--- src/rtl/range_stream_sequencer.sv ---
//------------------------------------------------------------------------------
// Module      : range_stream_sequencer
// Description : Buffers a burst of sample words and replays it with go/finish
//               framing for the range-finder input interface.
// Revision    : 1.0
//------------------------------------------------------------------------------
`default_nettype none

module range_stream_sequencer #(
    parameter int WIDTH = 10,
    parameter int DEPTH = 8,
    parameter int CW    = $clog2(DEPTH + 1)
) (
    input  logic             clock,
    input  logic             reset,
    input  logic [WIDTH-1:0] wr_data,
    input  logic             wr_valid,
    output logic             wr_ready,
    input  logic             start,
    output logic [WIDTH-1:0] data_out,
    output logic             go,
    output logic             finish,
    output logic             busy,
    output logic             done,
    output logic             err,
    output logic [CW-1:0]    count
);

    localparam int            PW      = $clog2(DEPTH);
    localparam logic [CW-1:0] C_DEPTH = CW'(DEPTH);
    localparam logic [CW-1:0] C_ZERO  = CW'(0);
    localparam logic [CW-1:0] C_ONE   = CW'(1);
    localparam logic [CW-1:0] C_TWO   = CW'(2);

    typedef enum logic [1:0] {
        S_IDLE     = 2'd0,
        S_SEND_GO  = 2'd1,
        S_STREAM   = 2'd2,
        S_SEND_FIN = 2'd3
    } state_t;

    state_t           r_state;
    state_t           w_next_state;
    logic [WIDTH-1:0] r_mem [DEPTH];
    logic [PW-1:0]    r_rd_ptr;
    logic [PW-1:0]    r_wr_ptr;
    logic [CW-1:0]    r_count;
    logic             r_done;
    logic             r_err;
    logic             w_push;
    logic             w_pop;
    logic             w_start_ok;
    logic             w_start_empty;

    always_ff @(posedge clock or posedge reset) begin
        if (reset) begin
            r_state <= S_IDLE;
        end else begin
            r_state <= w_next_state;
        end
    end

    // A write in the same cycle as start counts toward the burst, so an empty
    // buffer plus a write plus start launches a one-word burst without err.
    always_comb begin
        w_next_state  = r_state;
        w_pop         = 1'b0;
        w_start_ok    = 1'b0;
        w_start_empty = 1'b0;
        go            = 1'b0;
        finish        = 1'b0;
        busy          = 1'b1;
        w_push        = (r_state == S_IDLE) && wr_valid && (r_count != C_DEPTH);
        case (r_state)
            S_IDLE: begin
                busy = 1'b0;
                if (start) begin
                    if (w_push || (r_count != C_ZERO)) begin
                        w_start_ok   = 1'b1;
                        w_next_state = S_SEND_GO;
                    end else begin
                        w_start_empty = 1'b1;
                    end
                end
            end
            S_SEND_GO: begin
                go = 1'b1;
                // A lone word is held and re-sent with finish; go&finish together is illegal downstream.
                if (r_count == C_ONE) begin
                    w_next_state = S_SEND_FIN;
                end else begin
                    w_pop = 1'b1;
                    if (r_count == C_TWO) begin
                        w_next_state = S_SEND_FIN;
                    end else begin
                        w_next_state = S_STREAM;
                    end
                end
            end
            S_STREAM: begin
                w_pop = 1'b1;
                if (r_count == C_TWO) begin
                    w_next_state = S_SEND_FIN;
                end
            end
            S_SEND_FIN: begin
                finish       = 1'b1;
                w_pop        = 1'b1;
                w_next_state = S_IDLE;
            end
            default: begin
                w_next_state = S_IDLE;
            end
        endcase
    end

    always_ff @(posedge clock) begin
        if (w_push) begin
            r_mem[r_wr_ptr] <= wr_data;
        end
    end

    // Pushes only happen in IDLE and pops only in send states, so they never overlap.
    always_ff @(posedge clock or posedge reset) begin
        if (reset) begin
            r_rd_ptr <= '0;
            r_wr_ptr <= '0;
            r_count  <= '0;
        end else begin
            if (w_push) begin
                r_wr_ptr <= r_wr_ptr + 1'b1;
                r_count  <= r_count + 1'b1;
            end else if (w_pop && (r_count != C_ZERO)) begin
                r_rd_ptr <= r_rd_ptr + 1'b1;
                r_count  <= r_count - 1'b1;
            end
        end
    end

    always_ff @(posedge clock or posedge reset) begin
        if (reset) begin
            r_done <= 1'b0;
            r_err  <= 1'b0;
        end else begin
            r_done <= (r_state == S_SEND_FIN);
            if (w_start_empty) begin
                r_err <= 1'b1;
            end else if (w_start_ok) begin
                r_err <= 1'b0;
            end
        end
    end

    assign wr_ready = (r_state == S_IDLE) && (r_count != C_DEPTH);
    assign data_out = (r_state == S_IDLE) ? '0 : r_mem[r_rd_ptr];
    assign done     = r_done;
    assign err      = r_err;
    assign count    = r_count;

endmodule

`default_nettype wire

--- config.mk ---
export PLATFORM = ihp-sg13g2
export DESIGN_NAME = range_stream_sequencer
export DESIGN_NICKNAME = d
export VERILOG_FILES = /design/src/rtl/range_stream_sequencer.sv
export SDC_FILE = /design/constraint.sdc
export NUM_CORES = 1
export LEC_CHECK = 0
export BUFFER_PORTS_ARGS = -buffer_cell sg13g2_buf_2
export CAP_MARGIN = 20
export CELL_PAD_IN_SITES_DETAIL_PLACEMENT = 1
export CELL_PAD_IN_SITES_GLOBAL_PLACEMENT = 1
export CORE_MARGIN = 30
export CORE_UTILIZATION = 45
export CTS_BUF_LIST = sg13g2_buf_16
export DETAILED_ROUTE_END_ITERATION = 8
export GPL_TIMING_DRIVEN = 0
export PLACE_DENSITY_LB_ADDON = 0.2
export SYNTH_ARGS = -nofsm -noshare
export SYNTH_HDL_FRONTEND = slang
export SYNTH_SLANG_ARGS = --single-unit
export TNS_END_PERCENT = 10
--- constraint.sdc ---
create_clock -name clock -period 1.3 [get_ports clock]
set_clock_uncertainty 0.2 [all_clocks]
set_input_delay 0.13 -clock clock [delete_from_list [all_inputs] [get_ports clock]]
set_output_delay 0.13 -clock clock [all_outputs]
set_load 0.01 [all_outputs]
### Word-level counts from Yosys, hierarchy flattened

Memory sizes are Yosys's and may differ from the RTL's.
Index checks and enable logic that the tools add are counted.

| cells by class | value |
|---|---|
| add/subtract/negate cells | 4 |
| equal/unequal tests | 9 |
| muxes and demuxes | 24 |
| bitwise logic cells | 1 |
| reductions and logical operators | 12 |

Operator list:

| cell | number |
|---|---|
| $mux W1 | 16 |
| $mux W10 | 1 |
| $mux W4 | 2 |
| $pmux W2 S4 | 1 |
| $add A3 B1 Y3 const B | 2 |
| $mux W2 | 3 |
| $add A4 B1 Y4 const B | 1 |
| $eq A2 B2 Y1 const B | 2 |
| $eq A4 B1 Y1 const B | 1 |
| $eq A4 B2 Y1 const B | 1 |
| $logic_and A1 B1 Y1 | 4 |
| $ne A2 B2 Y1 const B | 2 |
| $ne A4 B4 Y1 const B | 1 |
| $reduce_bool A2 Y1 | 2 |
| $reduce_bool A4 Y1 | 1 |
| $sub A4 B1 Y4 const B | 1 |
| $reduce_and A3 Y1 | 1 |
| $eq A2 B1 Y1 const B | 1 |
| $logic_not A2 Y1 | 1 |
| $ne A2 B1 Y1 const B | 1 |
| $pmux W1 S2 | 1 |
| $reduce_and A2 Y1 | 1 |
| $reduce_or A2 Y1 | 1 |
| $logic_or A1 B1 Y1 | 1 |
| $not A1 Y1 | 1 |

| word-level totals | value |
|---|---|
| register bits after elaboration | 14 |
| bits in writable memories | 80 |
| output and inout bits | 20 |
| word-level logic and storage cells | 57 |
| memories | 1 |

Memories:

| name | depth | bits a word | read ports | clocked after Yosys merged registers in | write ports | line | text |
|---|---|---|---|---|---|---|---|
| r_mem | 8 | 10 | 1 | 0 | 1 | 44 | `logic [WIDTH-1:0] r_mem [DEPTH];` |

### Depth between registers and ports, before layout

Gate-level depths: netlist of the first run.

| logic depth | value |
|---|---|
| depth in word-level cells | 9 |
| gate-level depth with buffers | 8 |

### Least setup slack after synthesis of the first run

No wires, ideal clock.

| timing path | value |
|---|---|
| path kind | register -> register |
| start | reg r_state[1] |
| end | mem r_mem[3][0] |
| setup time | 122 ps |
| arrival time | 998 ps |
| required time | 978 ps |
| path slack | -20 ps |
| cell stages (with the launch flop) | 9 |
| path buffers | 3 |
| period minus slack after synthesis | 1320 ps |
| path through | dfrbpq_1 buf_8 nor2_2 inv_2 a21oi_2 buf_8 and4_1 buf_8 mux2_1 |

| on the way | value |
|---|---|
| word-level cells in the longest chain between the ends | 5 |

RTL lines:

| item | line | text |
|---|---|---|
| start, declared | 42 | `state_t r_state;` |
| start signal, assigned | 59 | `r_state <= w_next_state;` |
| $logic_not A2 Y1 | 73 | `w_push = (r_state == S_IDLE) && wr_valid && (r_count != C_DEPTH);` |
| $logic_and A1 B1 Y1 (2 in series) | 73 |  |
| $mux W1 | 118 | `if (w_push) begin` |
| $mux W1 (not written as such) | 119 | `r_mem[r_wr_ptr] <= wr_data;` |
| end, declared | 44 |  |

Every way passes these cells.

### Worst setup path in the final report of the first run

| timing path | value |
|---|---|
| start | reg r_state[1] |
| end | mem r_mem[0][4] |

The elaborated chain is that of the path after synthesis.

==> run metrics, run 1 <==
status complete, but fails checks; failing checks max-fanout violations, negative setup slack; Finished Cell Area 11500 um^2; CTS Buf Count 17; Synth Register Bits 94; Clock Tree Buf Depth 2; Max rail drop VDD 12.0 mV; total wire length 20.0 mm; port buffer count 22; Pins Over Slew Limit 0; Synth area leader dfrbpq_1; Die Width 197 um; CP startpoint r_state[1]; Netlist Area Pre-Place 8410 um^2; number of global-route vias before repair 3712; Clock Sink Count 94; Synth area leaders dfrbpq_1, mux2_1, buf_1; global route total overflow 0; Hold Path End r_mem[1][2]; FF-to-FF Start r_state[1]; initial antenna violation count 0; Synth-to-Final Area Change 36.9%; die area 38700 um^2; Post-Place Setup Slack -0.532 ns; n_taps 0; Period minus WS final 1.53 ns; crit path DAT 1.41 ns; Syn Inst Count 396; clock latency on the worst-skew pair 0.21 ns; critical setup path kind flop to flop; placed wire-length estimate 12.9 mm; Pwr Density 1250 nW/um^2; routed vias 3470; hold path cells 2; CTS tree done; leakage power 487 nW; Root Buffer Master buf_16; drt first-iter violations 167; hold crit path type input pin to flop; R2R cell count 10; H-tree Lvls 4; DRC 0; RR Endpoint r_mem[0][4]; Crit Path Max Fanout 8; Layout fillers 1057; most frequent cells in the layout mux2_1, dfrbpq_1, tiehi; CP endpoint kind flop; RSZ-0062 raised after global routing yes; share of layout cells above drive strength 1 0.225; most common cell after layout, fill and taps aside mux2_1; setup ws final -0.231 ns; worst hold start wr_data[2]; critical path required time 1.18 ns; TritonRoute pass-1 iters 4; Routed Antenna Nets 0; Ports 34; Mean Syn Cell Area 21.2 um^2; Initial Utilization 0.454; # rows 36; Tightest Pin Transition 0.276 ns; R2R Setup Slk -0.23 ns; pin count of the biggest net entering global routing 17; CP Launch Type flop; Cell Area, Placed 9380 um^2; Die Ht 197 um; Max Cap Viol 0; GPL Wtd Cong 0.478; Yosys warnings 1; core area 18600 um^2; Synth top area share 0.547; Netlist cell types 31; Tcrit/Tclk final 1.18; Final setup viols 92; post-synthesis sequential area ratio 0.547; mean number of vias per cell 6.00; Max Clock Freq 653 MHz; WL/cell 34.7 um; max-fanout violation count 1; Final Hold Viols 0; Rel. slew slack 0.890; first-pass GRT wire length 29.4 mm; clk slew on worst S/H paths 0.03 ns; diodes inserted 0; Final nets 592; All-Layer GR Usage 0.0698; ys flop type dfrbpq_1
-- metrics by stage --
step | power, mW | setup TNS (ns) | util | cells | hold WS [ns]
finish | 14.3 | -13.27 | 0.621 | 578 | 0.0219
global route | 15.0 | -18.66 | 0.621 | 578 | 0.0121
CTS | 14.1 | -8.73 | 0.610 | 571 | 0.000369
detailed placement | 10.1 | -35.44 | 0.505 | 523 | 0.0808
global placement | 9.84 | -8.67 | 0.495 | 497 | 0.0795
floorplan | 8.76 | 0 | - | 475 | 0.0553
-- cells in the mapped netlist (2+ instances only) --
cell,n
a21o_1,2
a21oi_1,7
a22oi_1,2
and2_1,2
and4_1,2
buf_1,30
buf_2,3
buf_4,7
buf_8,3
dfrbpq_1,94
inv_1,5
mux2_1,111
nand2_1,18
nand2b_1,12
nand3_1,18
nand4_1,5
nor2_1,13
nor2b_1,8
nor3_1,14
nor4_1,11
o21ai_1,14
xnor2_1,4
xor2_1,3
-- cells by family (layout without fill, tap and decap cells) --
logic type,count (synthesis),in the layout,synth area share
xor gates and xnor gates,7,7,0.0121
DFF,94,94,0.547
and+or+nand+nor,107,107,0.115
muxes,111,111,0.239
buffers and inverters,49,152,0.0537
other,1,80,0.000863
AOI/OAI and AO/OA,27,27,0.0317
-- cell type report --
| cell class | count | area, um^2 | area share |
|---|---|---|---|
| Clock inverter | 2 | 10.9 | 0.000945 |
| Multi-Input combinational cell | 252 | 3530 | 0.306 |
| Sequential cell | 94 | 4610 | 0.401 |
| Clock buffer | 17 | 771 | 0.0670 |
| Timing Repair Buffer | 87 | 1400 | 0.122 |
| Tie cell | 80 | 581 | 0.0504 |
| Buffer | 40 | 573 | 0.0498 |
| Inverter | 6 | 34.5 | 0.00299 |
-- worst max-delay path: stages (launching register included) --
cell,delay (ns)
dfrbpq_1,0.18
buf_8,0.09
nor2_2,0.11
inv_2,0.05
a21oi_2,0.10
buf_8,0.11
buf_16,0.07
nand3_1,0.13
buf_8,0.12
buf_16,0.08
mux2_1,0.16
-- report_power, final --
| group | internal (mW) | switching [mW] |
|---|---|---|
| combinational | 3.00 | 2.30 |
| clock | 1.89 | 0.877 |
| sequential | 5.77 | 0.509 |
-- repair_timing --
action,4_1_cts,5_1_grt
hold endpoints to repair,12,0
setup endpoints to repair,94,101
setup buffers,28,13
pin swaps,13,7
resized for setup,113,28
hold buffers,4,0
-- layer usage --
layer | wire length (um) | track usage | vias to the layer above
Metal1 | - | - | 1751
Metal5 | 0 | 0 | -
Metal4 | 343 | 0.00273 | 0
Metal3 | 8300 | 0.107 | 47
Metal2 | 11400 | 0.178 | 1672
-- sequential cells by signal (all words and copies together), names as in the netlist --
register	count
r_wr_ptr	3
done	1
r_mem	80
r_state	2
r_rd_ptr	3
count	4
err	1
-- how the worst max path moves through the flow --
stage | cells past startpoint | slack (ns) | to
2_1_floorplan | 8 | 0.009 | r_mem[3][0]
4_1_cts | 6 | -0.18 | data_out[3]
3_5_place_dp | 9 | -0.53 | r_mem[0][7]
6_report | 10 | -0.23 | r_mem[0][4]
5_1_grt | 10 | -0.30 | r_mem[0][4]
3_3_place_gp | 6 | -0.37 | data_out[4]
Power figures use the tool's default switching activity.
==> run 2: changes to the inputs <==
--- a/config.mk
+++ b/config.mk
@@ -5,12 +5,13 @@
 export SDC_FILE = /design/constraint.sdc
 export NUM_CORES = 1
 export LEC_CHECK = 0
+export ABC_AREA = 1
 export BUFFER_PORTS_ARGS = -buffer_cell sg13g2_buf_2
 export CAP_MARGIN = 20
 export CELL_PAD_IN_SITES_DETAIL_PLACEMENT = 1
 export CELL_PAD_IN_SITES_GLOBAL_PLACEMENT = 1
 export CORE_MARGIN = 30
-export CORE_UTILIZATION = 45
+export CORE_UTILIZATION = 43
 export CTS_BUF_LIST = sg13g2_buf_16
 export DETAILED_ROUTE_END_ITERATION = 8
 export GPL_TIMING_DRIVEN = 0
==> run 2 against run 1 <==
Compared with the run above: the flow still finishes with violations (max-fanout violations, negative setup slack); total power is 5.0% lower; sequential cell count stayed put; register-to-register slack hardly changed; sequential share of layout area is 0.37 points lower; critical path type unchanged; highest routed layer unchanged.
==> run metrics, run 2 <==
Die Width 199 um (was 197 um); Layout fillers 1212 (was 1057); worst hold start wr_valid (was wr_data[2]); Post-Place Setup Slack -0.453 ns (was -0.532 ns); Crit Path Max Fanout 5 (was 8); hold path cells 4 (was 2); Max Cap Viol 0 (unchanged); clock latency on the worst-skew pair 0.22 ns (was 0.21 ns); XOR/XNOR share of the synthesized area 0.0123 (was 0.0121); drt first-iter violations 299 (was 167); Root Buffer Master buf_16 (unchanged); R2R Setup Slk -0.23 ns (about the same); Final setup viols 91 (was 92); setup ws final -0.234 ns (was -0.231 ns); Yosys warnings 1 (unchanged); CP Launch Type flop (unchanged); sequential power share 0.446 (was 0.438); first-pass GRT wire length 32.4 mm (was 29.4 mm); Synth Register Bits 94 (unchanged); most frequent cells in the layout nand2_1, dfrbpq_1, tiehi (was mux2_1, dfrbpq_1, tiehi); core area 18800 um^2 (was 18600 um^2); total chip power 13.6 mW (was 14.3 mW); leakage power 461 nW (was 487 nW); status complete, but fails checks (unchanged); Tightest Pin Transition 0.248 ns (was 0.276 ns); Netlist Area Pre-Place 8290 um^2 (was 8410 um^2); Clock Tree Buf Depth 2 (unchanged); number of global-route vias before repair 4416 (was 3712); Cell Area, Placed 9390 um^2 (was 9380 um^2); Synth top area share 0.556 (was 0.547); crit path cell chain nor2_2, buf_8, nand3_1, buf_4, nor2_2, nand3_1, buf_2, buf_8, nand2_2, nand2_1 (was buf_8, nor2_2, inv_2, a21oi_2, buf_8, buf_16, nand3_1, buf_8, buf_16, mux2_1); Metal4 WL 1.22 mm (was 343 um); Finished Cell Area 11600 um^2 (was 11500 um^2); Int Power 9.75 mW (was 10.7 mW); total wire length 23.4 mm (was 20.0 mm); Pins Over Slew Limit 0 (unchanged); diodes inserted 0 (unchanged); pin count of the biggest net entering global routing 17 (unchanged); R2R cell count 10 (unchanged); global route total overflow 0 (unchanged); ys flop type dfrbpq_1 (unchanged); critical setup path kind flop to flop (unchanged); crit path DAT 1.43 ns (was 1.41 ns); n_taps 0 (unchanged); failing checks max-fanout violations, negative setup slack (unchanged); switching pwr 3.88 mW (was 3.69 mW); TritonRoute pass-1 iters 4 (unchanged); Worst path slowest cell dfrbpq_2 (was dfrbpq_1); Clock Sink Count 94 (unchanged); Period minus WS final 1.53 ns (about the same); most frequent cells after synthesis nand2_1, dfrbpq_1, o21ai_1 (was mux2_1, dfrbpq_1, buf_1); CP endpoint kind flop (unchanged); port buffer count 33 (was 22); Netlist cell types 23 (was 31); Final nets 750 (was 592); Final Hold Viols 0 (unchanged); Rel. slew slack 0.901 (was 0.890); Clock power frac 0.206 (was 0.193); Synth area leaders dfrbpq_1, nand2_1, o21ai_1 (was dfrbpq_1, mux2_1, buf_1); die area 39500 um^2 (was 38700 um^2); Max Clock Freq 652 MHz (was 653 MHz); most frequent cell after synthesis nand2_1 (was mux2_1); largest family of logic cells by synthesized area simple AND/OR/NAND/NOR gates (was multiplexers); CTS Buf Count 17 (unchanged); Ports 34 (unchanged); WL/cell 31.7 um (was 34.7 um); most common cell after layout, fill and taps aside nand2_1 (was mux2_1); Tcrit/Tclk final 1.18 (about the same); hold crit path type input pin to flop (unchanged); FF-to-FF Start r_state[1] (unchanged); multiplexer share of the synthesized area 0 (was 0.239); placed wire-length estimate 15.0 mm (was 12.9 mm); mean number of vias per cell 5.85 (was 6.00); max incr delay on CP 0.20 ns (was 0.18 ns); # rows 36 (unchanged); GPL Wtd Cong 0.486 (was 0.478); Hold Path End count[2] (was r_mem[1][2]); max reg flops 80 (unchanged); Initial Utilization 0.441 (was 0.454); initial antenna violation count 0 (unchanged); Max rail drop VDD 13.1 mV (was 12.0 mV); Die Ht 199 um (was 197 um); Largest Register r_mem (unchanged); Pwr Density 1170 nW/um^2 (was 1250 nW/um^2); post-synthesis simple-gate area fraction 0.287 (was 0.115); All-Layer GR Usage 0.0740 (was 0.0698); Metal3 wire length 9.18 mm (was 8.30 mm); CTS tree done (unchanged); post-synthesis compound-gate area fraction 0.0860 (was 0.0317); max-fanout violation count 1 (unchanged); H-tree Lvls 4 (unchanged); Metal2 Wirelength 13.0 mm (was 11.4 mm); Final TNS setup -13.38 ns (was -13.27 ns); Comb power frac 0.348 (was 0.369); Mean Syn Cell Area 15.5 um^2 (was 21.2 um^2); RR Endpoint r_mem[0][0] (was r_mem[0][4]); routed vias 4303 (was 3470); share of layout cells above drive strength 1 0.272 (was 0.225); Synth-to-Final Area Change 40.3% (was 36.9%); Routed Antenna Nets 0 (unchanged); Sw Ratio 0.285 (was 0.257); clk slew on worst S/H paths 0.03 ns (about the same); Synth area leader dfrbpq_1 (unchanged); critical path required time 1.20 ns (was 1.18 ns); post-synthesis sequential area ratio 0.556 (was 0.547); DRC 0 (unchanged); Syn Inst Count 536 (was 396); RSZ-0062 raised after global routing yes (unchanged)
[run 2: cell types whose count changed after synthesis, sizes merged, moves of 3 or more]
cell,before,now
nor2b,8,3
o21ai,14,54
mux2,111,0
buf,43,31
nand3,18,47
nor3,15,1
nand2b,12,40
inv,6,33
and3,0,10
a22oi,2,13
nor4,11,0
nand2,18,174
nand4,5,2
[run 2: how the worst max path moves through the flow]
stage / depth (start not counted) / start / to
6_report: 10 / r_state[1] / r_mem[0][0]
5_1_grt: 10 / r_state[1] / r_mem[0][1]
4_1_cts: 8 / r_rd_ptr[0] / data_out[5]
3_5_place_dp: 10 / r_state[1] / r_mem[1][4]
3_3_place_gp: 8 / r_state[1] / r_mem[1][4]
2_1_floorplan: 10 / count[0] / r_mem[1][0]
[run 2: stage by stage]
step / util / hold WS (ns) / cells
after global routing: 0.618 / 0.0454 / 736
after detailed placement: 0.499 / 0.0786 / 680
final: 0.618 / 0.0481 / 736
after global placement: 0.487 / 0.0750 / 648
after CTS: 0.595 / 0.0333 / 723
after floorplan: - / 0.0273 / 615
[run 2: layout make-up]
class / count / area (um^2) / share of cell area
flip-flops and latches: 94 / 4620 / 0.397
clock buffers: 17 / 771 / 0.0663
repair buffers: 105 / 1570 / 0.135
inverters: 33 / 203 / 0.0175
tie cells: 80 / 581 / 0.0499
plain buffers: 28 / 432 / 0.0371
clock inverters: 2 / 10.9 / 0.000936
multi-input cells: 377 / 3450 / 0.297
[run 2: worst max-delay path, delay by kind of cell (launching register included)]
| family | cells | cell delay [ns] |
|---|---|---|
| buf+inv | 4 | 0.44 |
| simple gates | 6 | 0.57 |
| flops | 1 | 0.20 |
[run 2: kinds of logic after synthesis]
kind of cell,Yosys count
compound gates,76
xor+xnor,7
buf+inv,64
flops,94
other cells,1
simple gates,294
[run 2: per-layer routing]
metal,share of wire,up-vias,GRT usage
Metal2,0.55,2036,0.192
Metal3,0.39,137,0.109
Metal5,0,-,0
Metal1,-,2130,-
Metal4,0.052,0,0.00447
[run 2: repair_timing]
item / CTS / global route
resized for setup: 142 / 69
setup buffers: 13 / 15
endpoints found under the hold margin: 32 / 0
pin swaps: 37 / 25
hold buffers: 12 / 0
setup endpoints to repair: 98 / 96
[run 2: power groups by stage]
stage / combinational, mW / clock (mW) / sequential [mW]
2_1_floorplan: 2.19 / 0 / 5.85
3_3_place_gp: 3.25 / 0 / 5.92
3_5_place_dp: 3.50 / 0 / 5.96
4_1_cts: 4.43 / 2.81 / 6.00
5_1_grt: 5.13 / 2.93 / 6.16
6_report: 4.74 / 2.80 / 6.08
==> run 3: changes to the inputs <==
--- a/config.mk
+++ b/config.mk
@@ -19,4 +19,3 @@
 export SYNTH_ARGS = -nofsm -noshare
 export SYNTH_HDL_FRONTEND = slang
 export SYNTH_SLANG_ARGS = --single-unit
-export TNS_END_PERCENT = 10
==> run 3 against run 2 <==
Compared with the run above: the run still ends with max-fanout violations, negative setup slack unresolved; wire length grew 24%; die area is the same; worst setup slack lost 0.052 ns; fmax shrank 3.3%; design area grew 9.8%; register-to-register slack lost 0.04 ns; sequential share of layout area shrank 3.5 points; critical path depth shrank 3; clock-buffer cell count is the same; clock power grew 1%; via count grew 14%; largest power group unchanged.
==> run metrics, run 3 (synthesis results as in run 2) <==
Root Buffer Master buf_16 (unchanged); die area 39500 um^2 (unchanged); Clock Sink Count 94 (unchanged); failing checks max-fanout violations, negative setup slack (unchanged); most common cell after layout, fill and taps aside nand2_2 (was nand2_1); Routed Antenna Nets 0 (unchanged); Tcrit/Tclk final 1.22 (was 1.18); Pwr Density 1160 nW/um^2 (was 1170 nW/um^2); crit path cell chain nor2_2, buf_2, buf_8, a22oi_1, nand3_1, and3_1, buf_2 (was nor2_2, buf_8, nand3_1, buf_4, nor2_2, nand3_1, buf_2, buf_8, nand2_2, nand2_1); status complete, but fails checks (unchanged); Final Hold Viols 0 (unchanged); cell family with most CP delay simple AND/OR/NAND/NOR gates (unchanged); mean number of vias per cell 6.29 (was 5.85); clk slew on worst S/H paths 0.03 ns (about the same); Ports 34 (unchanged); n_taps 0 (unchanged); total wire length 29.1 mm (was 23.4 mm); Finished Cell Area 12800 um^2 (was 11600 um^2); CTS tree done (unchanged); total chip power 14.8 mW (was 13.6 mW); Max Clock Freq 631 MHz (was 652 MHz); max incr delay on CP 0.23 ns (was 0.20 ns); Period minus WS final 1.59 ns (was 1.53 ns); Max rail drop VDD 13.6 mV (was 13.1 mV); global route total overflow 0 (unchanged); Initial Utilization 0.441 (unchanged); placed wire-length estimate 15.0 mm (unchanged); All-Layer GR Usage 0.0863 (was 0.0740); Largest Register r_mem (unchanged); Die Width 199 um (unchanged); max-fanout violation count 1 (unchanged); hold crit path type flop to flop (was input pin to flop); Final setup viols 96 (was 91); max reg flops 80 (unchanged); crit path DAT 1.26 ns (was 1.43 ns); Die Ht 199 um (unchanged); RSZ-0062 raised after global routing yes (unchanged); CP Launch Type flop (unchanged); setup ws final -0.286 ns (was -0.234 ns); leakage power 408 nW (was 461 nW); core area 18800 um^2 (unchanged); critical setup path kind flop to output port (was flop to flop); Crit Path Max Fanout 8 (was 5); H-tree Lvls 4 (unchanged); first-pass GRT wire length 37.4 mm (was 32.4 mm); WHS 0.0809 ns (was 0.0481 ns); routed vias 4915 (was 4303); diodes inserted 0 (unchanged); most frequent cells in the layout nand2_2, dfrbpq_1, nand2_1, tiehi, o21ai_1 (was nand2_1, dfrbpq_1, tiehi); CP dominant cell by count buf_2; Max Cap Viol 0 (unchanged); critical path required time 0.97 ns (was 1.20 ns); TritonRoute pass-1 iters 4 (unchanged); GPL Wtd Cong 0.486 (unchanged); CTS Buf Count 17 (unchanged); initial antenna violation count 0 (unchanged); Tightest Pin Transition 0.249 ns (was 0.248 ns); WL/cell 37.2 um (was 31.7 um); # rows 36 (unchanged); Cell Area, Placed 9390 um^2 (unchanged); Worst path slowest cell dfrbpq_2 (unchanged); port buffer count 33 (unchanged); pin count of the biggest net entering global routing 17 (unchanged); Pins Over Slew Limit 0 (unchanged); number of global-route vias before repair 4815 (was 4416); share of layout cells above drive strength 1 0.344 (was 0.272); Synth-to-Final Area Change 54.0% (was 40.3%); Clock Tree Buf Depth 2 (unchanged); drt first-iter violations 388 (was 299); Rel. slew slack 0.901 (about the same); Critical path buffers and inverters 3 (was 4); clock latency on the worst-skew pair 0.22 ns (about the same); Post-Place Setup Slack -0.453 ns (unchanged); Final nets 795 (was 750); DRC 0 (unchanged); CP endpoint kind output port (was flop)
run 3: cell count changes in the layout (fill, tap and decap cells not counted), sizes merged:
cell  previous run  this run
buf            138       183
run 3: worst paths after layout:
path	from	endpoint	slack (ns)	depth (start not counted)
max reg2reg	r_state[1]	r_mem[5][0]	-0.27	11
max	r_rd_ptr[0]	data_out[1]	-0.29	7
min	r_mem[1][2]	r_mem[1][2]	0.08	2
min in group asynchronous	reset	r_rd_ptr[0]	0.21	3
min reg2reg	r_mem[1][2]	r_mem[1][2]	0.08	2
max in group asynchronous	reset	r_wr_ptr[1]	0.38	4
run 3: per-layer routing:
layer   vias to the layer above  global-route usage  routed length, um
Metal5                        -                   0                 46
Metal1                     2224                   -                  -
Metal2                     2426               0.228              15700
Metal4                        8             0.00581               2180
Metal3                      257               0.123              11100
run 3: final cells by class:
| class | count | area (um^2) |
|---|---|---|
| plain buffers | 28 | 528 |
| clock buffers | 17 | 771 |
| clock inverters | 2 | 10.9 |
| fillers | 1151 | 6040 |
| inverters | 33 | 216 |
| multi-input cells | 377 | 3580 |
| flip-flops and latches | 94 | 4620 |
| tie cells | 80 | 581 |
| repair buffers | 150 | 2460 |
run 3: repair_timing:
action / CTS / global route
setup endpoints to repair: 98 / 101
endpoints found under the hold margin: 31 / 0
pin swaps: 52 / 31
setup buffers: 47 / 40
cloned: 0 / 0
gates resized for setup: 232 / 80
hold buffers: 12 / 0
run 3: where the power goes:
group	switching, mW	internal (mW)	total [mW]
clock network	0.948	1.89	2.84
logic	2.99	2.78	5.78
registers	0.580	5.56	6.14
total	4.52	10.2	14.8
run 3: through the flow:
step / TNS [ns] / util / instances
2_1_floorplan: 0 / - / 615
3_3_place_gp: -12.03 / 0.487 / 648
3_5_place_dp: -30.06 / 0.499 / 680
4_1_cts: -8.45 / 0.641 / 755
5_1_grt: -26.26 / 0.679 / 781
6_report: -19.74 / 0.679 / 781
run 3: tightest hold or removal path: stages (launching register included):
cell and delay (ns):
dfrbpq_1 0.18, nand2_2 0.04, nand2_2 0.03
